--- src/rtl/alu_seq_pkg.sv ---
// Shared types and constants for the ALU sequencer: FSM states, opcodes,
// operand-select codes and the idle/fetch select bundle.
package alu_seq_pkg;

    typedef enum logic [1:0] {
        ST_IDLE  = 2'd0,
        ST_FETCH = 2'd1,
        ST_EXEC  = 2'd2,
        ST_WB    = 2'd3
    } state_t;

    localparam logic [2:0] OP_ADD   = 3'b000;
    localparam logic [2:0] OP_SUB   = 3'b001;
    localparam logic [2:0] OP_ADDI  = 3'b010;
    localparam logic [2:0] OP_SUBI  = 3'b011;
    localparam logic [2:0] OP_AUIPC = 3'b100;
    localparam logic [2:0] OP_BRREL = 3'b101;

    localparam logic [1:0] SEL_REG0 = 2'd0;
    localparam logic [1:0] SEL_IMM  = 2'd1;
    localparam logic [1:0] SEL_PC   = 2'd2;
    localparam logic [1:0] SEL_REG1 = 2'd3;

    localparam logic MODE_ADD = 1'b1;
    localparam logic MODE_SUB = 1'b0;

    typedef struct packed {
        logic       alu_mode;
        logic [1:0] num1_cs;
        logic [1:0] num2_cs;
    } alu_sel_t;

    // Operand selects presented whenever no instruction is being executed.
    localparam alu_sel_t SEL_IDLE = '{alu_mode: MODE_ADD, num1_cs: SEL_REG0, num2_cs: SEL_REG0};

    function automatic alu_sel_t make_sel(input logic mode, input logic [1:0] n1, input logic [1:0] n2);
        alu_sel_t s;
        s.alu_mode = mode;
        s.num1_cs  = n1;
        s.num2_cs  = n2;
        return s;
    endfunction

endpackage

--- src/rtl/alu_op_decode.sv ---
// Combinational opcode decoder: ALU mode, operand selects, writeback target
// and illegal-opcode flag.
module alu_op_decode
    import alu_seq_pkg::*;
(
    input  logic [2:0] op,
    output logic       alu_mode,
    output logic [1:0] num1_cs,
    output logic [1:0] num2_cs,
    output logic       wr_reg,
    output logic       wr_pc,
    output logic       illegal
);

    alu_sel_t sel;

    always_comb begin
        sel     = SEL_IDLE;
        wr_reg  = 1'b0;
        wr_pc   = 1'b0;
        illegal = 1'b0;
        case (op)
            OP_ADD: begin
                sel    = make_sel(MODE_ADD, SEL_REG0, SEL_REG1);
                wr_reg = 1'b1;
            end
            OP_SUB: begin
                sel    = make_sel(MODE_SUB, SEL_REG0, SEL_REG1);
                wr_reg = 1'b1;
            end
            OP_ADDI: begin
                sel    = make_sel(MODE_ADD, SEL_REG0, SEL_IMM);
                wr_reg = 1'b1;
            end
            OP_SUBI: begin
                sel    = make_sel(MODE_SUB, SEL_REG0, SEL_IMM);
                wr_reg = 1'b1;
            end
            OP_AUIPC: begin
                sel    = make_sel(MODE_ADD, SEL_PC, SEL_IMM);
                wr_reg = 1'b1;
            end
            OP_BRREL: begin
                sel   = make_sel(MODE_ADD, SEL_PC, SEL_IMM);
                wr_pc = 1'b1;
            end
            default: illegal = 1'b1;
        endcase
    end

    assign alu_mode = sel.alu_mode;
    assign num1_cs  = sel.num1_cs;
    assign num2_cs  = sel.num2_cs;

endmodule

--- src/rtl/alu_seq_ctrl.sv ---
// Four-state instruction sequencer (IDLE/FETCH/EXEC/WB) that drives ALU
// operand selects and register/PC write strobes, with stall and abort.
module alu_seq_ctrl
    import alu_seq_pkg::*;
#(
    parameter int OP_W = 3
) (
    input  logic            clk,
    input  logic            rst,
    input  logic            start,
    input  logic [OP_W-1:0] op,
    input  logic            hold,
    output logic            ready,
    output logic            ir_we,
    output logic            alu_mode,
    output logic [1:0]      num1_cs,
    output logic [1:0]      num2_cs,
    output logic            reg_we,
    output logic            pc_we,
    output logic            done,
    output logic            err
);

    state_t          state_q, state_d;
    logic [OP_W-1:0] op_q, op_d;
    logic            ir_we_q, ir_we_d;
    logic            reg_we_q, reg_we_d;
    logic            pc_we_q, pc_we_d;
    logic            done_q, done_d;
    logic            err_q, err_d;
    logic            mode_q, mode_d;
    logic [1:0]      num1_q, num1_d;
    logic [1:0]      num2_q, num2_d;

    logic            dec_mode;
    logic [1:0]      dec_num1;
    logic [1:0]      dec_num2;
    logic            dec_wr_reg;
    logic            dec_wr_pc;
    logic            dec_illegal;

    alu_op_decode u_decode (
        .op       (op_q),
        .alu_mode (dec_mode),
        .num1_cs  (dec_num1),
        .num2_cs  (dec_num2),
        .wr_reg   (dec_wr_reg),
        .wr_pc    (dec_wr_pc),
        .illegal  (dec_illegal)
    );

    // Next-state and next-output logic; a stall freezes every register so the
    // pending strobe reappears exactly once when hold drops.
    always_comb begin
        state_d  = state_q;
        op_d     = op_q;
        ir_we_d  = 1'b0;
        reg_we_d = 1'b0;
        pc_we_d  = 1'b0;
        done_d   = 1'b0;
        err_d    = 1'b0;
        mode_d   = SEL_IDLE.alu_mode;
        num1_d   = SEL_IDLE.num1_cs;
        num2_d   = SEL_IDLE.num2_cs;
        if (hold) begin
            ir_we_d  = ir_we_q;
            reg_we_d = reg_we_q;
            pc_we_d  = pc_we_q;
            done_d   = done_q;
            err_d    = err_q;
            mode_d   = mode_q;
            num1_d   = num1_q;
            num2_d   = num2_q;
        end else begin
            case (state_q)
                ST_IDLE: begin
                    if (start) begin
                        state_d = ST_FETCH;
                        op_d    = op;
                        ir_we_d = 1'b1;
                    end
                end
                ST_FETCH: begin
                    state_d = ST_EXEC;
                    mode_d  = dec_mode;
                    num1_d  = dec_num1;
                    num2_d  = dec_num2;
                end
                ST_EXEC: begin
                    if (dec_illegal) begin
                        state_d = ST_IDLE;
                        err_d   = 1'b1;
                    end else begin
                        state_d  = ST_WB;
                        mode_d   = dec_mode;
                        num1_d   = dec_num1;
                        num2_d   = dec_num2;
                        reg_we_d = dec_wr_reg;
                        pc_we_d  = dec_wr_pc;
                        done_d   = 1'b1;
                    end
                end
                ST_WB: begin
                    state_d = ST_IDLE;
                end
                default: begin
                    state_d = ST_IDLE;
                end
            endcase
        end
    end

    always_ff @(posedge clk or posedge rst) begin
        if (rst) begin
            state_q  <= ST_IDLE;
            op_q     <= '0;
            ir_we_q  <= 1'b0;
            reg_we_q <= 1'b0;
            pc_we_q  <= 1'b0;
            done_q   <= 1'b0;
            err_q    <= 1'b0;
            mode_q   <= SEL_IDLE.alu_mode;
            num1_q   <= SEL_IDLE.num1_cs;
            num2_q   <= SEL_IDLE.num2_cs;
        end else begin
            state_q  <= state_d;
            op_q     <= op_d;
            ir_we_q  <= ir_we_d;
            reg_we_q <= reg_we_d;
            pc_we_q  <= pc_we_d;
            done_q   <= done_d;
            err_q    <= err_d;
            mode_q   <= mode_d;
            num1_q   <= num1_d;
            num2_q   <= num2_d;
        end
    end

    // Strobes are gated by hold so a stalled cycle never performs a write.
    assign ready    = (state_q == ST_IDLE) && !hold;
    assign ir_we    = ir_we_q  && !hold;
    assign reg_we   = reg_we_q && !hold;
    assign pc_we    = pc_we_q  && !hold;
    assign done     = done_q   && !hold;
    assign err      = err_q    && !hold;
    assign alu_mode = mode_q;
    assign num1_cs  = num1_q;
    assign num2_cs  = num2_q;

endmodule

--- config.mk ---
export PLATFORM = ihp-sg13g2
export DESIGN_NAME = alu_seq_ctrl
export DESIGN_NICKNAME = d
export VERILOG_FILES = /design/src/rtl/alu_seq_pkg.sv /design/src/rtl/alu_op_decode.sv /design/src/rtl/alu_seq_ctrl.sv
export SDC_FILE = /design/constraint.sdc
export NUM_CORES = 1
export LEC_CHECK = 0
export ABC_AREA = 1
export BUFFER_PORTS_ARGS = -buffer_cell sg13g2_buf_4
export CAP_MARGIN = 15
export CELL_PAD_IN_SITES_DETAIL_PLACEMENT = 2
export CELL_PAD_IN_SITES_GLOBAL_PLACEMENT = 2
export CORE_MARGIN = 24
export CORE_UTILIZATION = 33
export DETAILED_ROUTE_END_ITERATION = 6
export PLACE_DENSITY = 0.77
export SLEW_MARGIN = 20
export SYNTH_ARGS = -nofsm -noshare
export SYNTH_HDL_FRONTEND = slang
export SYNTH_SLANG_ARGS = --single-unit
--- constraint.sdc ---
create_clock -name clk -period 0.8 [get_ports clk]
set_input_delay 0.16 -clock clk [delete_from_list [all_inputs] [get_ports clk]]
set_output_delay 0.16 -clock clk [all_outputs]
set_load 0.05 [all_outputs]
Word-level counts from Yosys, hierarchy flattened
Cells that the tools add are included.
Cells by class
  equality and inequality tests: 9
  muxes and demuxes: 22
  bitwise gates (word level): 1
  reductions and logical operators: 14
Operators by type and width (count)
  $pmux W5 S5: 1
  $mux W1: 13
  $mux W2: 4
  $pmux W2 S2: 2
  $pmux W2 S4: 1
  $eq A3 B2 Y1 const B: 2
  $eq A3 B3 Y1 const B: 2
  $logic_and A1 B1 Y1: 6
  $reduce_or A6 Y1: 1
  $reduce_or A5 Y1: 1
  $eq A2 B2 Y1 const B: 2
  $eq A3 B1 Y1 const B: 1
  $logic_not A3 Y1: 1
  $reduce_and A3 Y1: 1
  $eq A2 B1 Y1 const B: 1
  $logic_not A2 Y1: 1
  $ne A2 B2 Y1 const B: 1
  $pmux W1 S2: 1
  $reduce_and A2 Y1: 1
  $reduce_or A2 Y1: 1
  $logic_not A1 Y1: 1
  $not A1 Y1: 1
Storage, ports and cells
  register bits: 15
  input bits: 7
  word-level logic and storage cells: 56

Logic depth before layout (Yosys ltp)
  depth in word-level cells: 5
  mapped depth: 6

By module
From an unflattened synthesis, not the netlist that was laid out.
Second synthesis, totals
  cell total of the unflattened synthesis: 100
  area total of the unflattened synthesis: 1415.2 µm²
By module, submodules not included
  alu_seq_ctrl: times used 1, cells an instance 87, area an instance 1308.2 µm², sequential area each 734.8 µm²
  alu_op_decode: times used 1, cells an instance 13, area an instance 107.0 µm², sequential area each 0.0 µm²

Worst setup path before layout
OpenSTA, ideal clock, no wires.
  path kind: in2out
  start point: in hold
  end point: out ir_we
  data arrival time: 0.690 ns
  setup slack: -0.050 ns
  stages on the path: 3
  buffers on the path: 2
  cell sequence: buf_4 > buf_2 > nor2_1
On the way
  longest elaborated chain between the ends: 2
RTL lines
  start: declaration: RTL line alu_seq_ctrl.sv:12  | input logic hold,
  $logic_not A1 Y1: RTL line alu_seq_ctrl.sv:141  | assign ir_we = ir_we_q && !hold;
  $logic_and A1 B1 Y1: RTL line alu_seq_ctrl.sv:141
  end: declaration: RTL line alu_seq_ctrl.sv:14  | output logic ir_we,
No other way between the ends.

Worst setup path in the final report
  start point: reg state_q[1]
  end point: out ready
On the way
  longest elaborated chain between the ends: 2
RTL lines
  start: declaration: RTL line alu_seq_ctrl.sv:24  | state_t state_q, state_d;
  start signal: assignment: RTL line alu_seq_ctrl.sv:126  | state_q <= state_d;
  $logic_not A2 Y1: RTL line alu_seq_ctrl.sv:140  | assign ready = (state_q == ST_IDLE) && !hold;
  $logic_and A1 B1 Y1: RTL line alu_seq_ctrl.sv:140
  end: declaration: RTL line alu_seq_ctrl.sv:13  | output logic ready,
No other way between the ends.

==> impl_summary.log <==
INFO  metric violated_checks = setup timing
INFO  metric timing.critical_path.mode_cell = sg13g2_nor2_2
INFO  metric fin_crit = 0.826 ns
INFO  metric dieHeight = approximately 110 um
INFO  metric layout.cells.most_common_list = sg13g2_nand2_1 (30), sg13g2_buf_4 (11), sg13g2_dfrbpq_1 (10)
INFO  metric finish.instance_area = approximately 0.0017 mm2
INFO  metric r2r_end = num2_cs[0]
INFO  metric syn-cell-area = ~0.0013 mm2
INFO  metric postLayoutSetupSlackWorst = -0.0262 ns
INFO  metric reg_to_reg_setup_timing_slack = -0.01 ns
INFO  metric placedInstanceArea = roughly 0.0015 mm2
INFO  metric cts.sink_count = 14
INFO  metric initialDrtViolationCount = 28
INFO  metric hold_end = op_q[2]
INFO  metric cts_buffers = 3
INFO  metric placed_cells_incl_taps = approximately 100
INFO  metric clock_tree_from_tritoncts = built
INFO  metric share_seq_of_total_power = 0.521
INFO  metric status = finished with violations
INFO  metric synthCells = 85
INFO  metric cp_cell_sequence = nor2_2 -> inv_2 -> nor2_2 -> buf_8
INFO  metric globalRouteOverflowTotal = 0
INFO  metric syn-mean-instance-area = 15.0 um2
INFO  metric fillerInstances = ~240
INFO  metric critPathArrivalTime = roughly 0.67 ns
INFO  metric finalSetupViolations = 2
INFO  metric io-pin-count = 18
INFO  metric cts_root_buffer = sg13g2_buf_2
INFO  metric slew_headroom = 0.930
INFO  metric combinationalPowerShare = 0.400
INFO  metric ctsHoldBuffers = 0
INFO  metric numPortBuffers = 16
INFO  metric coreArea = 0.00351 mm2
INFO  metric total_switching_power = 0.904 mW
INFO  metric clk_transition_reported_paths = 0.08 ns
INFO  metric dr_wl_metal4 = between 10 and 15 um
INFO  metric critical_path_peak_fanout = 3
INFO  metric final_count_of_pins_violating_max_slew = 0
INFO  metric worst_ir_drop_vdd = 19.2 mV
INFO  metric antenna_found_initial = 0
INFO  metric gp_congestion = about 0.49
INFO  metric ant_nets = 0
INFO  metric die_w = between 100 and 150 um
INFO  metric yosysWarnings = 1
INFO  metric grt_setup_unrepaired = yes
INFO  metric grt_pass1_wl = roughly 4600 um
INFO  metric cts_max_path_buffers = 2
INFO  metric clock_tree.htree_level_count = 1
INFO  metric fanout_violations = 0
INFO  metric yosysUniqueCellTypes = 17
INFO  metric finalHoldViolations = 0
INFO  metric detail_route.drc_violations = 0
INFO  metric crit_path_start_kind = flop
INFO  metric n_tap_cell = 0
INFO  metric min_from = op[2]
INFO  metric setup_ws_pre_cts = 0.0122 ns
INFO  metric num-nets-final = 122
INFO  metric worst-setup-path-type = flop to output port
INFO  metric powerDensity = around 1600 mW/mm2
INFO  metric multiInputGateArea = between 500 and 600 um2
INFO  metric dieArea = ~0.012 mm2
INFO  metric clock_power_frac = 0.079
INFO  metric critPathTopFamily = flip-flops
INFO  metric min_delay_path_depth = 3
INFO  metric grt_start_max_net_pins = 9
INFO  metric mostFrequentLayoutCell = sg13g2_nand2_1
INFO  metric routed_via_count = just over 600
INFO  metric cell_internal_pwr = 1.86 mW
INFO  metric finalCritPeriodShare = 1.03
INFO  metric fin_worst_hold_slack = about 0.15 ns
INFO  metric sequential_cell_area = 693 um2
INFO  metric syn-num-nets = 92
INFO  metric grt_pass1_vias = 689
INFO  metric track_usage = 0.0343
INFO  metric wire_per_inst = around 26 um
INFO  metric seq_area_frac_synth = 0.538
INFO  metric share_of_final_layout_standard_cells_stronger_than_drive_strength_1 = 0.372
INFO  metric critical_path.endpoint_type = output port
INFO  metric min_path_type = input pin to flop
INFO  metric dp_hpwl = 2120 um
INFO  metric clkLatencyLatePin = ~0.18 ns
INFO  metric flop_and_latch_count_out_of_synthesis = 14
INFO  metric drtPass1Iterations = 3
INFO  metric max_clock_freq = 1.21 GHz
INFO  metric core.rowCount = 15
INFO  metric worst-endpoint-required = 0.64 ns
INFO  metric wl = 2930 um
INFO  metric wirelength_metal2 = approximately 1800 um
INFO  metric fin_clk_skew = roughly 0.00077 ns
INFO  metric worst_r2r_startpoint = state_q[0]
INFO  metric route.detailed.vias_per_inst = ~5.5
INFO  metric final_core_utilization = 0.486
INFO  metric leakage_power_total = 122 nW
INFO  metric critical_path.n_buffers_inverters = 2
INFO  metric slowest_cp_cell = sg13g2_dfrbpq_2
INFO  metric max_cap_check_violation_count = 0
INFO  metric slew_at_the_pin_closest_to_its_max_slew_limit = 0.176 ns
INFO  metric areaGrowthSynthToFinish = 33.9%
INFO  metric antennaDiodeCount = 0
INFO  metric floorplan.initialDensity = 0.363
INFO  metric r2r_depth = 4
INFO  metric switching_share = 0.327
INFO  metric crit_path_max_incr_delay = roughly 0.21 ns
INFO  metric metal3_wirelength = 1100 um
INFO  metric final-instance-count-excl-fill = approximately 110
[power by group through the flow]
stage	clock network (mW)	logic, mW	registers [mW]
floorplan	0	0.493	1.54
global placement	0	0.876	1.46
detailed placement	0	0.893	1.47
CTS	0.222	1.03	1.44
global route	0.244	1.22	1.46
finish	0.217	1.11	1.44
[cell type report]
type | instances | share of cell area
repair buffers | 29 | 0.241
inverters | 7 | 0.0266
multi-input cells | 59 | 0.305
clock buffers | 3 | 0.0160
flip-flops and latches | 14 | 0.406
tie cells | 1 | 0.00426
[worst register-to-register path, stage by stage (launching register included)]
cell             delay [ns]
sg13g2_dfrbpq_2        0.21
sg13g2_buf_2           0.10
sg13g2_xor2_1          0.19
sg13g2_nand3_1         0.14
sg13g2_nand2_1         0.05
[layer usage]
layer | share of wire | GRT usage | vias to the layer above
Metal5 | 0 | 0 | -
Metal4 | 0.0044 | 0 | 0
Metal3 | 0.38 | 0.0449 | 2
Metal2 | 0.62 | 0.0986 | 279
Metal1 | - | - | 335
[worst max-delay path by stage]
stage / from / to / slack [ns] / cells after the start
after floorplan: hold / ir_we / -0.05 / 3
after global placement: state_q[0] / op_q[2] / 0.07 / 4
after detailed placement: state_q[1] / state_q[1] / 0.01 / 6
after CTS: state_q[0] / ready / -0.05 / 4
after global routing: state_q[1] / ready / -0.08 / 4
final: state_q[1] / ready / -0.03 / 4
[timing repair]
action	in CTS	in global routing
resized for setup	6	17
setup buffers	5	1
setup endpoints to repair	6	19
pin swaps	2	7
[flip-flops by register name, summed over array words and instances, names as in the netlist]
register / cells
op_q: 3
done_q: 1
num2_cs: 2
pc_we_q: 1
ir_we_q: 1
state_q: 2
num1_cs: 1
alu_mode: 1
reg_we_q: 1
err_q: 1
[cell families after synthesis]
| logic type | share of synthesized area |
|---|---|
| DFF | 0.538 |
| buffers and inverters | 0.0769 |
| and+or+nand+nor | 0.325 |
| xor gates and xnor gates | 0.0114 |
| other | 0.00570 |
| AOI/OAI and AO/OA | 0.0427 |
[through the flow]
step	TNS (ns)	total power, mW
after floorplan	-0.288	2.03
after global placement	0	2.33
after detailed placement	0	2.37
after CTS	-0.215	2.69
after global routing	-0.442	2.92
final	-0.0323	2.77
[Yosys cell counts, drive strengths merged]
library cell / instances / area [um2]
a21oi: 1 / 9.07
buf: 4 / 54.4
dfrbpq: 14 / 686
inv: 7 / 43.5
nand2: 32 / 232
nand3: 6 / 54.4
nand4: 3 / 32.7
nor2: 5 / 39.9
nor2b: 6 / 54.4
o21ai: 5 / 45.4
tielo: 1 / 7.26
xor2: 1 / 14.5
(Power assumes the default switching activity.)
